**src/rtl/spmv_y_axi_writer.sv**
```systemverilog
// AXI4 write master for the SpMV y-vector: streams doubles into contiguous memory
// using INCR bursts that never cross a 4 KB page, one burst outstanding at a time.
module spmv_y_axi_writer #(
    parameter int ADDR_W    = 64,
    parameter int DATA_W    = 64,
    parameter int ID_W      = 4,
    parameter int MAX_BURST = 16,
    parameter int CNT_W     = 32
) (
    input  logic                clk,
    input  logic                rst,
    input  logic                start,
    input  logic [ADDR_W-1:0]   base_addr,
    input  logic [CNT_W-1:0]    n_elems,
    input  logic                y_valid,
    input  logic [DATA_W-1:0]   y_data,
    output logic                y_ready,
    output logic [ID_W-1:0]     m_axi_awid,
    output logic [ADDR_W-1:0]   m_axi_awaddr,
    output logic [7:0]          m_axi_awlen,
    output logic [2:0]          m_axi_awsize,
    output logic [1:0]          m_axi_awburst,
    output logic                m_axi_awvalid,
    input  logic                m_axi_awready,
    output logic [DATA_W-1:0]   m_axi_wdata,
    output logic [DATA_W/8-1:0] m_axi_wstrb,
    output logic                m_axi_wlast,
    output logic                m_axi_wvalid,
    input  logic                m_axi_wready,
    input  logic [ID_W-1:0]     m_axi_bid,
    input  logic [1:0]          m_axi_bresp,
    input  logic                m_axi_bvalid,
    output logic                m_axi_bready,
    output logic                busy,
    output logic                done,
    output logic                err
);

    typedef enum logic [2:0] {IDLE, ADDR, DATA, RESP, FIN} state_t;

    state_t              state, state_nxt;
    logic [ADDR_W-1:0]   addr;
    logic [CNT_W-1:0]    remaining;
    logic [8:0]          beat_cnt;
    logic [ADDR_W-1:0]   awaddr_q;
    logic [7:0]          awlen_q;
    logic                err_q;
    logic                w_hs;
    logic                unused_bid;

    // Beats for the next burst: bounded by what is left, MAX_BURST and the 4 KB page end.
    function automatic logic [8:0] burst_len(input logic [ADDR_W-1:0] a,
                                             input logic [CNT_W-1:0]  rem);
        logic [12:0] page_beats;
        logic [8:0]  l;
        page_beats = (13'd4096 - {1'b0, a[11:0]}) >> 3;
        l = (rem >= CNT_W'(MAX_BURST)) ? 9'(MAX_BURST) : rem[8:0];
        if ({4'd0, l} > page_beats)
            l = page_beats[8:0];
        return l;
    endfunction

    assign w_hs       = (state == DATA) && y_valid && m_axi_wready;
    assign unused_bid = ^m_axi_bid;

    always_ff @(posedge clk) begin
        if (rst) begin
            state     <= IDLE;
            addr      <= '0;
            remaining <= '0;
            beat_cnt  <= '0;
            awaddr_q  <= '0;
            awlen_q   <= '0;
            err_q     <= 1'b0;
        end else begin
            state <= state_nxt;
            case (state)
                IDLE: if (start) begin
                    err_q <= 1'b0;
                    if (n_elems != '0) begin
                        addr      <= base_addr;
                        remaining <= n_elems;
                        awaddr_q  <= base_addr;
                        awlen_q   <= 8'(burst_len(base_addr, n_elems) - 9'd1);
                    end
                end
                ADDR: if (m_axi_awready)
                    beat_cnt <= {1'b0, awlen_q} + 9'd1;
                DATA: if (w_hs) begin
                    beat_cnt  <= beat_cnt - 9'd1;
                    remaining <= remaining - CNT_W'(1);
                    addr      <= addr + ADDR_W'(8);
                end
                RESP: if (m_axi_bvalid) begin
                    if (m_axi_bresp != 2'b00)
                        err_q <= 1'b1;
                    // Next burst's AW fields are registered here so they are stable in ADDR.
                    if (remaining != '0) begin
                        awaddr_q <= addr;
                        awlen_q  <= 8'(burst_len(addr, remaining) - 9'd1);
                    end
                end
                default: ;
            endcase
        end
    end

    always_comb begin
        state_nxt     = state;
        m_axi_awvalid = 1'b0;
        m_axi_wvalid  = 1'b0;
        m_axi_wlast   = 1'b0;
        m_axi_bready  = 1'b0;
        y_ready       = 1'b0;
        done          = 1'b0;
        case (state)
            IDLE: if (start)
                state_nxt = (n_elems == '0) ? FIN : ADDR;
            ADDR: begin
                m_axi_awvalid = 1'b1;
                if (m_axi_awready)
                    state_nxt = DATA;
            end
            DATA: begin
                m_axi_wvalid = y_valid;
                y_ready      = m_axi_wready;
                m_axi_wlast  = (beat_cnt == 9'd1);
                if (w_hs && beat_cnt == 9'd1)
                    state_nxt = RESP;
            end
            RESP: begin
                m_axi_bready = 1'b1;
                if (m_axi_bvalid)
                    state_nxt = (remaining != '0) ? ADDR : FIN;
            end
            FIN: begin
                done      = 1'b1;
                state_nxt = IDLE;
            end
            default: state_nxt = IDLE;
        endcase
    end

    assign busy          = (state != IDLE);
    assign err           = err_q;
    assign m_axi_awid    = '0;
    assign m_axi_awaddr  = awaddr_q;
    assign m_axi_awlen   = awlen_q;
    assign m_axi_awsize  = 3'd3;
    assign m_axi_awburst = 2'b01;
    assign m_axi_wdata   = y_data;
    assign m_axi_wstrb   = '1;

endmodule

```
**config.mk**
```make
export PLATFORM = asap7
export DESIGN_NAME = spmv_y_axi_writer
export DESIGN_NICKNAME = d
export VERILOG_FILES = /design/src/rtl/spmv_y_axi_writer.sv
export SDC_FILE = /design/constraint.sdc
export NUM_CORES = 1
export LEC_CHECK = 0
export ABC_AREA = 0
export CORE_MARGIN = 3
export CORE_UTILIZATION = 58
export CORNER = TC
export DETAILED_ROUTE_END_ITERATION = 16
export DONT_BUFFER_PORTS = 1
export GPL_TIMING_DRIVEN = 0
export PLACE_DENSITY_LB_ADDON = 0.25
export SYNTH_ARGS = -nofsm -noshare
export SYNTH_HDL_FRONTEND = slang
export SYNTH_SLANG_ARGS = --single-unit
```
**constraint.sdc**
```tcl
# times in ps, capacitances in fF
create_clock -name clk -period 565 [get_ports clk]
set_input_delay 56.5 -clock clk [delete_from_list [all_inputs] [get_ports clk]]
set_output_delay 56.5 -clock clk [all_outputs]
set_load 0.5 [all_outputs]
```
**After elaboration in Yosys (flattened, before gate mapping)**

Index checks and enable logic that the tools add are counted.

- Output and inout port bits: 161
- Register bits: 181

- Eq/ne operators: 13
- Order comparisons: 4
- Add/sub/neg operators: 8
- Reductions and logical operators: 17
- Multiplexer cells: 48

Operators with widths:

| cell | number |
|---|---|
| $mux W64 | 5 |
| $pmux W64 S2 | 2 |
| $mux W8 | 14 |
| $mux W32 | 3 |
| $add A64 B4 Y64 const B | 1 |
| $ge A32 B5 Y1 const B | 2 |
| $pmux W32 S2 | 1 |
| $reduce_bool A32 Y1 | 2 |
| $mux W9 | 4 |
| $logic_not A32 Y1 | 1 |
| $sub A32 B1 Y32 const B | 1 |
| $sub A13 B12 Y13 const A | 2 |
| $gt A9 B10 Y1 | 2 |
| $mux W3 | 6 |
| $pmux W9 S2 | 1 |
| $pmux W8 S2 | 1 |
| $sub A8 B1 Y8 const B | 2 |
| $ne A2 B2 Y1 const B | 7 |
| $pmux W3 S4 | 1 |
| $reduce_and A4 Y1 | 3 |
| $add A8 B1 Y9 const B | 1 |
| $eq A9 B1 Y1 const B | 1 |
| $mux W1 | 9 |
| $sub A9 B1 Y9 const B | 1 |
| other kinds (11) | 17 |

**Logic depth before layout (Yosys ltp)**

Gate-level depths: netlist of run 1.

- Word-level depth: 12
- Mapped depth: 12
- Mapped depth without buffers: 10

**Least setup slack after synthesis of run 1**

No wires, ideal clock.

- Path type: reg-to-reg
- Start point: register addr[5]
- End point: register addr[63]
- Slack: 69.5 ps
- Library setup time: 6.8 ps
- Arrival time: 488.7 ps
- Clock period less this slack: 495.5 ps
- Buffers on the path: 2
- Stages on the path, launching flop included: 13
- Cell sequence: DFFHQNx1 -> BUFx3 -> OR5x1 -> OR3x2 -> OR3x2 -> OR4x1 -> OR3x1 -> BUFx6f -> OR3x1 -> OR3x1 -> OR4x1 -> OA21x2 -> OA211x2

- Cells in the longest elaborated chain, start to end: 3

RTL lines:

| element | line | text |
|---|---|---|
| start, declared | 42 | `logic [ADDR_W-1:0] addr;` |
| start signal, assigned | 81 | `addr <= base_addr;` |
| start signal, assigned | 92 | `addr <= addr + ADDR_W'(8);` |
| $add A64 B4 Y64 | 92 |  |
| $mux W64 | 89 | `DATA: if (w_hs) begin` |
| $pmux W64 S2 | 77 | `case (state)` |

No other way between the ends. The select of a mux whose other input is x is not followed.
A chain may end at the register's enable or synchronous reset.

**Final worst setup path of run 1**

- Start point: register addr[6]
- End point: register addr[63]

Same word-level chain as after synthesis.

==> metrics.txt, run 1 <==
CP Max Fanout 9; status finished clean; Pwr Density 13,000 mW/mm^2; total routed wirelength 6250 um; Levels on crit path 12; Antenna Cells 0; Max Slew Vio Count 0; Syn Std Cell Area 175 um^2; asr flop ratio synth 0; crit end category register; Sw Ratio 0.410; sw power 1.04 mW; dpl cells 1,604; period utilization 0.973; clk sinks 178; Layout Cells excl Fill 1,728; DR DRC count 0; FF-to-FF path depth 12; Initial Utilization 0.595; peak supply drop 4.73 mV; Setup CP Type register to register; core box area 295 um^2; Via Count 15,400; drt pass-1 iters 4; clock power share 0.171; I/O Pins 334; Iter 0 DRT Violations 434; largest net degree at the start of global routing 17; GR Overflow Total 0; RSZ-0062 raised after global routing no; synth warn 1; Post-Route Utilization 0.659; Die Y 23.4 um; Clock Latency Late Sink 90 ps; DR WL/cell 3.62 um; Layout Nets 1,762; most common cell after layout, fill and taps aside BUFx2; final hold viol count 0; Max Cap Violations 0; multi-input logic area 103 um^2; CTS tree done; flops & latches, synth 178; register area 51.9 um^2; type of origin of the critical path register; share of layout cells above drive strength 1 0.355; synthesized area per cell 0.120 um^2; FMAX 1820 MHz; Cell variety after synth 37; Seq/Total Area, Yosys 0.296; Combinational Power Share 0.511; via count of the first global-routing pass 13,400; critical path arrival 631 ps; hpwl dp 4770 um; Main synth FF type DFFHQNx1; CP bufs+invs 2; number of port buffers 0; clk root buf BUFx4; Hold Slack 1.21 ps; clock skew 7.55 ps; fin crit period 550 ps; Static Leak 159 nW; Seq pwr share 0.319; total track usage 0.130; Die ar. 547 um^2; fillers 1,589; H-tree depth 4; Vias/cell 8.90; final setup violation count 0; # Post-CTS Setup Buffers 0; max incr delay on CP 65 ps; actual slew at the worst max-slew pin 84.4 ps; crit-path cells BUFx3, OR5x1, OR3x2, OR3x2, OR4x1, OR3x1, BUFx6f, OR3x1, OR3x1, OR4x1, OA21x2, OA211x2; clk buf depth 2; Clock Pin Slew Worst Setup and Hold Paths 21 ps; FP Rows 63; relative max-transition margin 0.736; first-pass GRT wire length 8680 um; Worst Hold Class input pin to register; die width 23.4 um; hold path depth 4; most frequent cells in the layout BUFx2 (286), DFFHQNx1 (178), INVx1 (153); Worst path most repeated cell OR3x1; Post-Route Setup TNS 0 ps; routability congestion estimate 0.633; Worst Path Required 646 ps; Gate Count Post-Synth 1,463; P_int 1.50 mW; Top delay family on crit path simple AND/OR/NAND/NOR gates; CTS buffer count 17; slowest CP cell OR5x1; Routed Antenna Nets 0; Area growth syn-to-layout 10.7%
-- flip-flops by register name, summed over array words and instances (netlist names) --
signal,cells
addr,64
m_axi_awaddr,64
remaining,32
beat_cnt,9
m_axi_awlen,5
state,3
err,1
-- per-layer routing --
metal,wire length (um),vias up,track usage
M7,0,-,0
M6,14,0,0.00163
M5,563,19,0.0693
M4,1150,365,0.0708
M3,2780,1633,0.249
M2,1740,7998,0.248
M1,-,5369,-
-- power by group through the flow --
stage               combinational [mW]  clock [mW]  sequential, mW
floorplan                         1.06           0           0.794
global placement                  1.25           0           0.816
detailed placement                1.26           0           0.818
CTS                               1.28       0.430           0.804
global route                      1.34       0.442           0.816
finish                            1.29       0.433           0.807
-- stage by stage --
step	area, um^2	power, mW	setup slack (ps)
final	194	2.53	15.1
after global routing	194	2.60	6.98
after CTS	194	2.51	24.5
after detailed placement	180	2.08	31.3
after global placement	180	2.06	33.9
after floorplan	176	1.85	69.5
-- worst min-delay path: stages --
cell and delay, ps:
INVx1 5, OA21x2 20, OA22x2 17, NOR2x1 8
-- final timing paths --
kind	start	to	slack, ps
setup / recovery	addr[6]	addr[63]	15
hold / removal	n_elems[25]	remaining[25]	1
setup reg to reg	addr[6]	addr[63]	15
hold reg to reg	m_axi_awaddr[27]	m_axi_awaddr[27]	58
-- cell usage after synthesis, drive strengths merged, types with 25 or more instances --
| master | number | share of area |
|---|---|---|
| AND2 | 48 | 0.024 |
| OR4 | 30 | 0.017 |
| DFFHQN | 178 | 0.30 |
| AOI21 | 43 | 0.029 |
| OA211 | 96 | 0.064 |
| BUF | 193 | 0.081 |
| NAND2 | 124 | 0.062 |
| OR3 | 61 | 0.031 |
| AO221 | 25 | 0.021 |
| NOR2 | 35 | 0.017 |
| INV | 153 | 0.038 |
| AO21 | 98 | 0.049 |
| OA21 | 58 | 0.034 |
| AND3 | 55 | 0.027 |
| AOI211 | 74 | 0.074 |
| OAI21 | 41 | 0.027 |
-- repair_timing --
item,in CTS,in global routing
endpoints found under the hold margin,119,6
hold buffers,86,6
resized for setup,0,0
-- area by class of cell --
type | count | area share
well taps | 126 | 0.0189
multi-input cells | 937 | 0.528
clock inverters | 2 | 0.00225
inverters | 153 | 0.0344
clock buffers | 30 | 0.0379
flip-flops and latches | 178 | 0.267
repair buffers | 92 | 0.0345
tie cells | 17 | 0.00383
plain buffers | 193 | 0.0729
-- logic make-up (layout without fill, tap and decap cells) --
family / Yosys count / in the layout / synth area share
AO/OA/AOI/OAI: 501 / 501 / 0.350
flip-flops: 178 / 178 / 0.296
other: 2 / 17 / 0.000498
XOR/XNOR: 21 / 21 / 0.0192
AND/OR/NAND/NOR: 415 / 415 / 0.215
buffers and inverters: 346 / 470 / 0.119
Note: power is estimated with default switching activity, not from simulation.
==> inputs of run 2 (changes only) <==
BUFFER_PORTS_ARGS = -buffer_cell BUFx2_ASAP7_75t_R   (was not set)
CORE_UTILIZATION = 56   (was 58)
DONT_BUFFER_PORTS = not set   (was 1)
==> run 2 against run 1 <==
Compared with the run above: wire length shrank 1.3%; non-clock buffer count is 155 higher; critical path depth is the same; cell area increased by 4.9%; die area is 2.7% higher; register-to-register slack better by 4 ps; setup slack better by 4.2 ps; worst hold slack better by 2.5 ps; clock-buffer cell count down 6.
==> metrics.txt, run 2 (synthesized netlist as in run 1, its figures left out) <==
Sw Ratio 0.416 (+0.00659); P_int 1.48 mW (-1.2%); Static Leak 168 nW (+6.0%); Worst Hold Class input pin to register; Die ar. 562 um^2 (+2.7%); r2r startpoint addr[5]; Combinational Power Share 0.544 (+0.033); CP Max Fanout 10 (+1); GR Overflow Total 0 (unchanged); largest net degree at the start of global routing 17 (unchanged); Iter 0 DRT Violations 419 (-3.5%); critical path arrival 627 ps (-4 ps); clk sinks 178 (unchanged); FMAX 1830 MHz (+0.76%); clock power share 0.138 (-0.033); CTS buffer count 17 (unchanged); drt pass-1 iters 4 (unchanged); Clock Latency Late Sink 89 ps (about the same); worst reg-to-reg setup slack 19 ps (+4 ps); core box area 305 um^2 (+3.5%); number of port buffers 245 (+245); Seq pwr share 0.319 (about the same); type of origin of the critical path register; Worst setup startpoint addr[5]; Antenna Cells 0 (unchanged); sw power 1.05 mW (+1.6%); Layout Nets 1,917 (+8.8%); Area after DPL 198 um^2 (+10%); RSZ-0062 raised after global routing no; r2r endpoint addr[63]; FF-to-FF path depth 12 (unchanged); Max Slew Vio Count 0 (unchanged); final hold viol count 0 (unchanged); Die Y 23.7 um (+1.3%); Post-Route Setup TNS 0 ps (unchanged); Final WS setup 19.3 ps (+4.16 ps); most common cell after layout, fill and taps aside BUFx2; Vias/cell 8.33 (-6.4%); clock skew 7.33 ps (-0.218 ps); Layout Cells excl Fill 1,884 (+9.0%); Pwr Density 12,400 mW/mm^2 (-4.8%); Routed Antenna Nets 0 (unchanged); Via Count 15,700 (+2.0%); period utilization 0.966 (-0.00736); fin crit period 546 ps (-4.16 ps); Initial Utilization 0.575 (-0.0201); crit end category register; DR WL/cell 3.27 um (-9.5%); total routed wirelength 6170 um (-1.3%); Clock Pin Slew Worst Setup and Hold Paths 18 ps (-2 ps); hpwl dp 4920 um (+3.1%); dpl cells 1,851 (+15%); actual slew at the worst max-slew pin 84.9 ps (+0.539 ps); relative max-transition margin 0.735 (-0.00168); Setup CP Type register to register; pre-CTS WS 28.6 ps (-2.71 ps); most frequent cells in the layout BUFx2 (438), DFFHQNx1 (178), INVx1 (153); status finished clean; final instance area 204 um^2 (+4.9%); share of layout cells above drive strength 1 0.412 (+0.0566); clk buf depth 2 (unchanged); first-pass GRT wire length 8660 um (-0.22%); CTS tree done; total track usage 0.126 (-0.00323); via count of the first global-routing pass 13,800 (+2.4%); clk root buf BUFx4; die width 23.7 um (+1.3%); FP Rows 64 (+1.6%); I/O Pins 334 (unchanged); routability congestion estimate 0.651 (+2.7%); Hold Slack 3.70 ps (+2.49 ps); Area growth syn-to-layout 16.2%; DR DRC count 0 (unchanged); Worst Path Required 646 ps (about the same); final setup violation count 0 (unchanged); peak supply drop 3.68 mV (-22%); Max Cap Violations 0 (unchanged); H-tree depth 4 (unchanged); capture point of the critical path addr[63]
[run 2: changes by cell type in the layout (fill, tap and decap cells not counted), sizes merged]
| cell | before | now |
|---|---|---|
| INV | 154 | 159 |
| BUF | 315 | 464 |
[run 2: layer usage]
metal | share of wire | vias to the layer above | track usage | wire, um
M1 | - | 5678 | - | -
M5 | 0.090 | 2 | 0.0678 | 552
M3 | 0.44 | 1548 | 0.241 | 2740
M6 | 0 | 0 | 0 | 0
M2 | 0.30 | 8168 | 0.249 | 1830
M7 | 0 | - | 0 | 0
M4 | 0.17 | 295 | 0.0625 | 1040
[run 2: how the worst min path moves through the flow]
stage / start / end / cells after the start
global route: base_addr[61] / addr[61] / 3
CTS: base_addr[61] / addr[61] / 3
finish: base_addr[61] / addr[61] / 3
global placement: m_axi_awaddr[44] / m_axi_awaddr[44] / 1
detailed placement: m_axi_awaddr[50] / m_axi_awaddr[50] / 1
floorplan: m_axi_awaddr[0] / m_axi_awaddr[0] / 1
[run 2: cell type report]
type | count | area (um^2)
sequential | 178 | 51.9
tap | 128 | 3.73
clock buffer | 24 | 5.19
buffer | 193 | 14.2
tie | 17 | 0.744
multi-input combinational | 937 | 103
timing repair buffer | 247 | 18.0
inverter | 153 | 6.69
clock inverter | 7 | 0.860
fill | 1751 | 101
[run 2: critical path, stage by stage, from the launching register on]
cell and delay (ps):
DFFHQNx1 50, BUFx3 30, OR5x1 63, OR3x2 51, OR3x2 49, OR4x1 59
OR3x1 40, BUFx6f 23, OR3x1 35, OR3x1 43, OR4x1 41, OA21x2 18
OA211x2 31
[run 2: metrics by stage]
step,power (mW),util
after CTS,2.52,0.668
after global routing,2.61,0.668
final,2.53,0.668
after floorplan,1.85,-
after global placement,2.16,0.648
after detailed placement,2.18,0.648
[run 2: power groups by stage]
| stage | logic [mW] | clock network [mW] | registers (mW) |
|---|---|---|---|
| final | 1.38 | 0.349 | 0.807 |
| after global routing | 1.43 | 0.357 | 0.817 |
| after CTS | 1.37 | 0.347 | 0.804 |
| after detailed placement | 1.36 | 0 | 0.818 |
| after global placement | 1.35 | 0 | 0.815 |
| after floorplan | 1.06 | 0 | 0.794 |
[run 2: repair_timing]
item / 4_1_cts / 5_1_grt
hold buffers: 2 / 0
endpoints found under the hold margin: 2 / 0
setup buffers: 0 / 0
resized for setup: 0 / 0
setup endpoints to repair: 0 / 0
==> inputs of run 3 (changes only) <==
CORE_ASPECT_RATIO = 0.5   (was not set)
CORE_UTILIZATION = 58   (was 56)
clock period = 690 ps   (was 565 ps; I/O delays follow)
==> run 3 against run 2 <==
Compared with the run above: via count rose by 1.2%; cell area rose by 0.36%; total power fell by 15%; register-to-register slack improved by 130 ps; clock-buffer cell count fell by 1; combinational power fell by 17%; core utilization rose by 3.3 points.
==> metrics.txt, run 3 (synthesized netlist as in run 1, its figures left out) <==
relative max-transition margin 0.728 (-0.00656); Max Cap Violations 0 (unchanged); hpwl dp 4820 um (-2.0%); GR Overflow Total 0 (unchanged); M4 routed WL 1300 um (+25%); Antenna Cells 0 (unchanged); Clock Latency Late Sink 83 ps (-6 ps); M3 wire len 2600 um (-5.2%); drt pass-1 iters 4 (unchanged); Routed Antenna Nets 0 (unchanged); Via Count 15,900 (+1.2%); post_cts resized 0 (unchanged); final setup violation count 0 (unchanged); total track usage 0.126 (about the same); final hold viol count 0 (unchanged); clk root buf BUFx8; core box area 292 um^2 (-4.3%); fillers 1,541 (-12%); crit end category register; Layout Nets 1,915 (-0.10%); Clock Pin Slew Worst Setup and Hold Paths 15 ps (-3 ps); Setup CP Type register to register; most common cell after layout, fill and taps aside BUFx2; largest net degree at the start of global routing 17 (unchanged); fin crit period 544 ps (-1.31 ps); clk sinks 178 (unchanged); routability congestion estimate 0.654 (+0.54%); actual slew at the worst max-slew pin 87.0 ps (+2.10 ps); FMAX 1840 MHz (+0.24%); number of port buffers 245 (unchanged); RSZ-0062 raised after global routing no; type of origin of the critical path register; Hold Slack 19.9 ps (+16.2 ps); DR WL/cell 3.33 um (+1.8%); Die Y 18.3 um (-23%); # Post-CTS Setup Buffers 0 (unchanged); peak supply drop 3.80 mV (+3.3%); Max Slew Vio Count 0 (unchanged); critical path arrival 617 ps (-10 ps); CTS buffer count 17 (unchanged); clk buf depth 2 (unchanged); WL M2 1600 um (-12%); I/O Pins 334 (unchanged); Iter 0 DRT Violations 504 (+20%); Static Leak 171 nW (+1.6%); Vias/cell 8.61 (+3.4%); first-pass GRT wire length 8710 um (+0.51%); share of layout cells above drive strength 1 0.411 (about the same); Post-Route Utilization 0.701 (+0.0329); status finished clean; Initial Utilization 0.601 (+0.0261); FP Rows 44 (-31%); CTS tree done; via count of the first global-routing pass 14,400 (+5.0%); Worst Path Required 762 ps (+116 ps); H-tree depth 4 (unchanged); Pwr Density 10,500 mW/mm^2 (-15%); Worst Hold Class input pin to register; most frequent cells in the layout BUFx2 (437), DFFHQNx1 (178), INVx1 (153); Die ar. 560 um^2 (-0.32%); total routed wirelength 6140 um (-0.37%); die width 30.6 um (+29%); DR DRC count 0 (unchanged); CP Max Fanout 8 (-2); Area growth syn-to-layout 16.6%; uppermost layer routed M6; Post-Route Setup TNS 0 ps (unchanged); Tot Pwr 2.15 mW (-15%); cts-stage hold buffer count 0 (-2); period utilization 0.789 (-0.177); clock skew 8.26 ps (+0.928 ps)
-- run 3: final timing paths --
path / to / depth (start not counted) / start / slack [ps]
worst max-delay path: addr[63] / 11 / addr[4] / 146
worst min-delay path: addr[61] / 3 / base_addr[61] / 20
worst max register to register: addr[63] / 11 / addr[4] / 146
worst min register to register: m_axi_awaddr[39] / 1 / m_axi_awaddr[39] / 58
-- run 3: metal layers --
layer | vias up | GRT usage
M7 | - | 0
M6 | 0 | 0
M5 | 16 | 0.0748
M4 | 400 | 0.0776
M3 | 1822 | 0.227
M2 | 7960 | 0.245
M1 | 5675 | -
-- run 3: worst max-delay path, cell delays in order, from the launching register on --
cell      delay [ps]
DFFHQNx1          78
OR5x1             68
OR3x2             53
OR3x2             51
OR4x1             53
OR3x1             36
BUFx6f            23
OR3x1             35
OR3x1             43
OR4x1             41
OA21x2            18
OA211x2           31
-- run 3: layout make-up --
class | instances | area, um^2 | share of cell area
Inverter | 153 | 6.69 | 0.0327
Multi-Input combinational cell | 937 | 103 | 0.501
Timing Repair Buffer | 245 | 17.9 | 0.0873
Tie cell | 17 | 0.744 | 0.00363
Buffer | 193 | 14.2 | 0.0692
Tap cell | 88 | 2.57 | 0.0125
Clock inverter | 9 | 1.60 | 0.00784
Clock buffer | 23 | 6.50 | 0.0318
Sequential cell | 178 | 51.9 | 0.254
-- run 3: stage by stage --
step | cells | area, um^2 | worst slack (ps)
after detailed placement | 1811 | 197 | 125
after global routing | 1843 | 205 | 138
after CTS | 1843 | 205 | 154
final | 1843 | 205 | 146
after global placement | 1811 | 197 | 128
after floorplan | 1478 | 176 | 195
-- run 3: report_power, final --
part	switching [mW]	leakage, nW	internal, mW
Clock	0.143	11.4	0.208
Combinational	0.628	119	0.511
Sequential	0.123	40.1	0.539
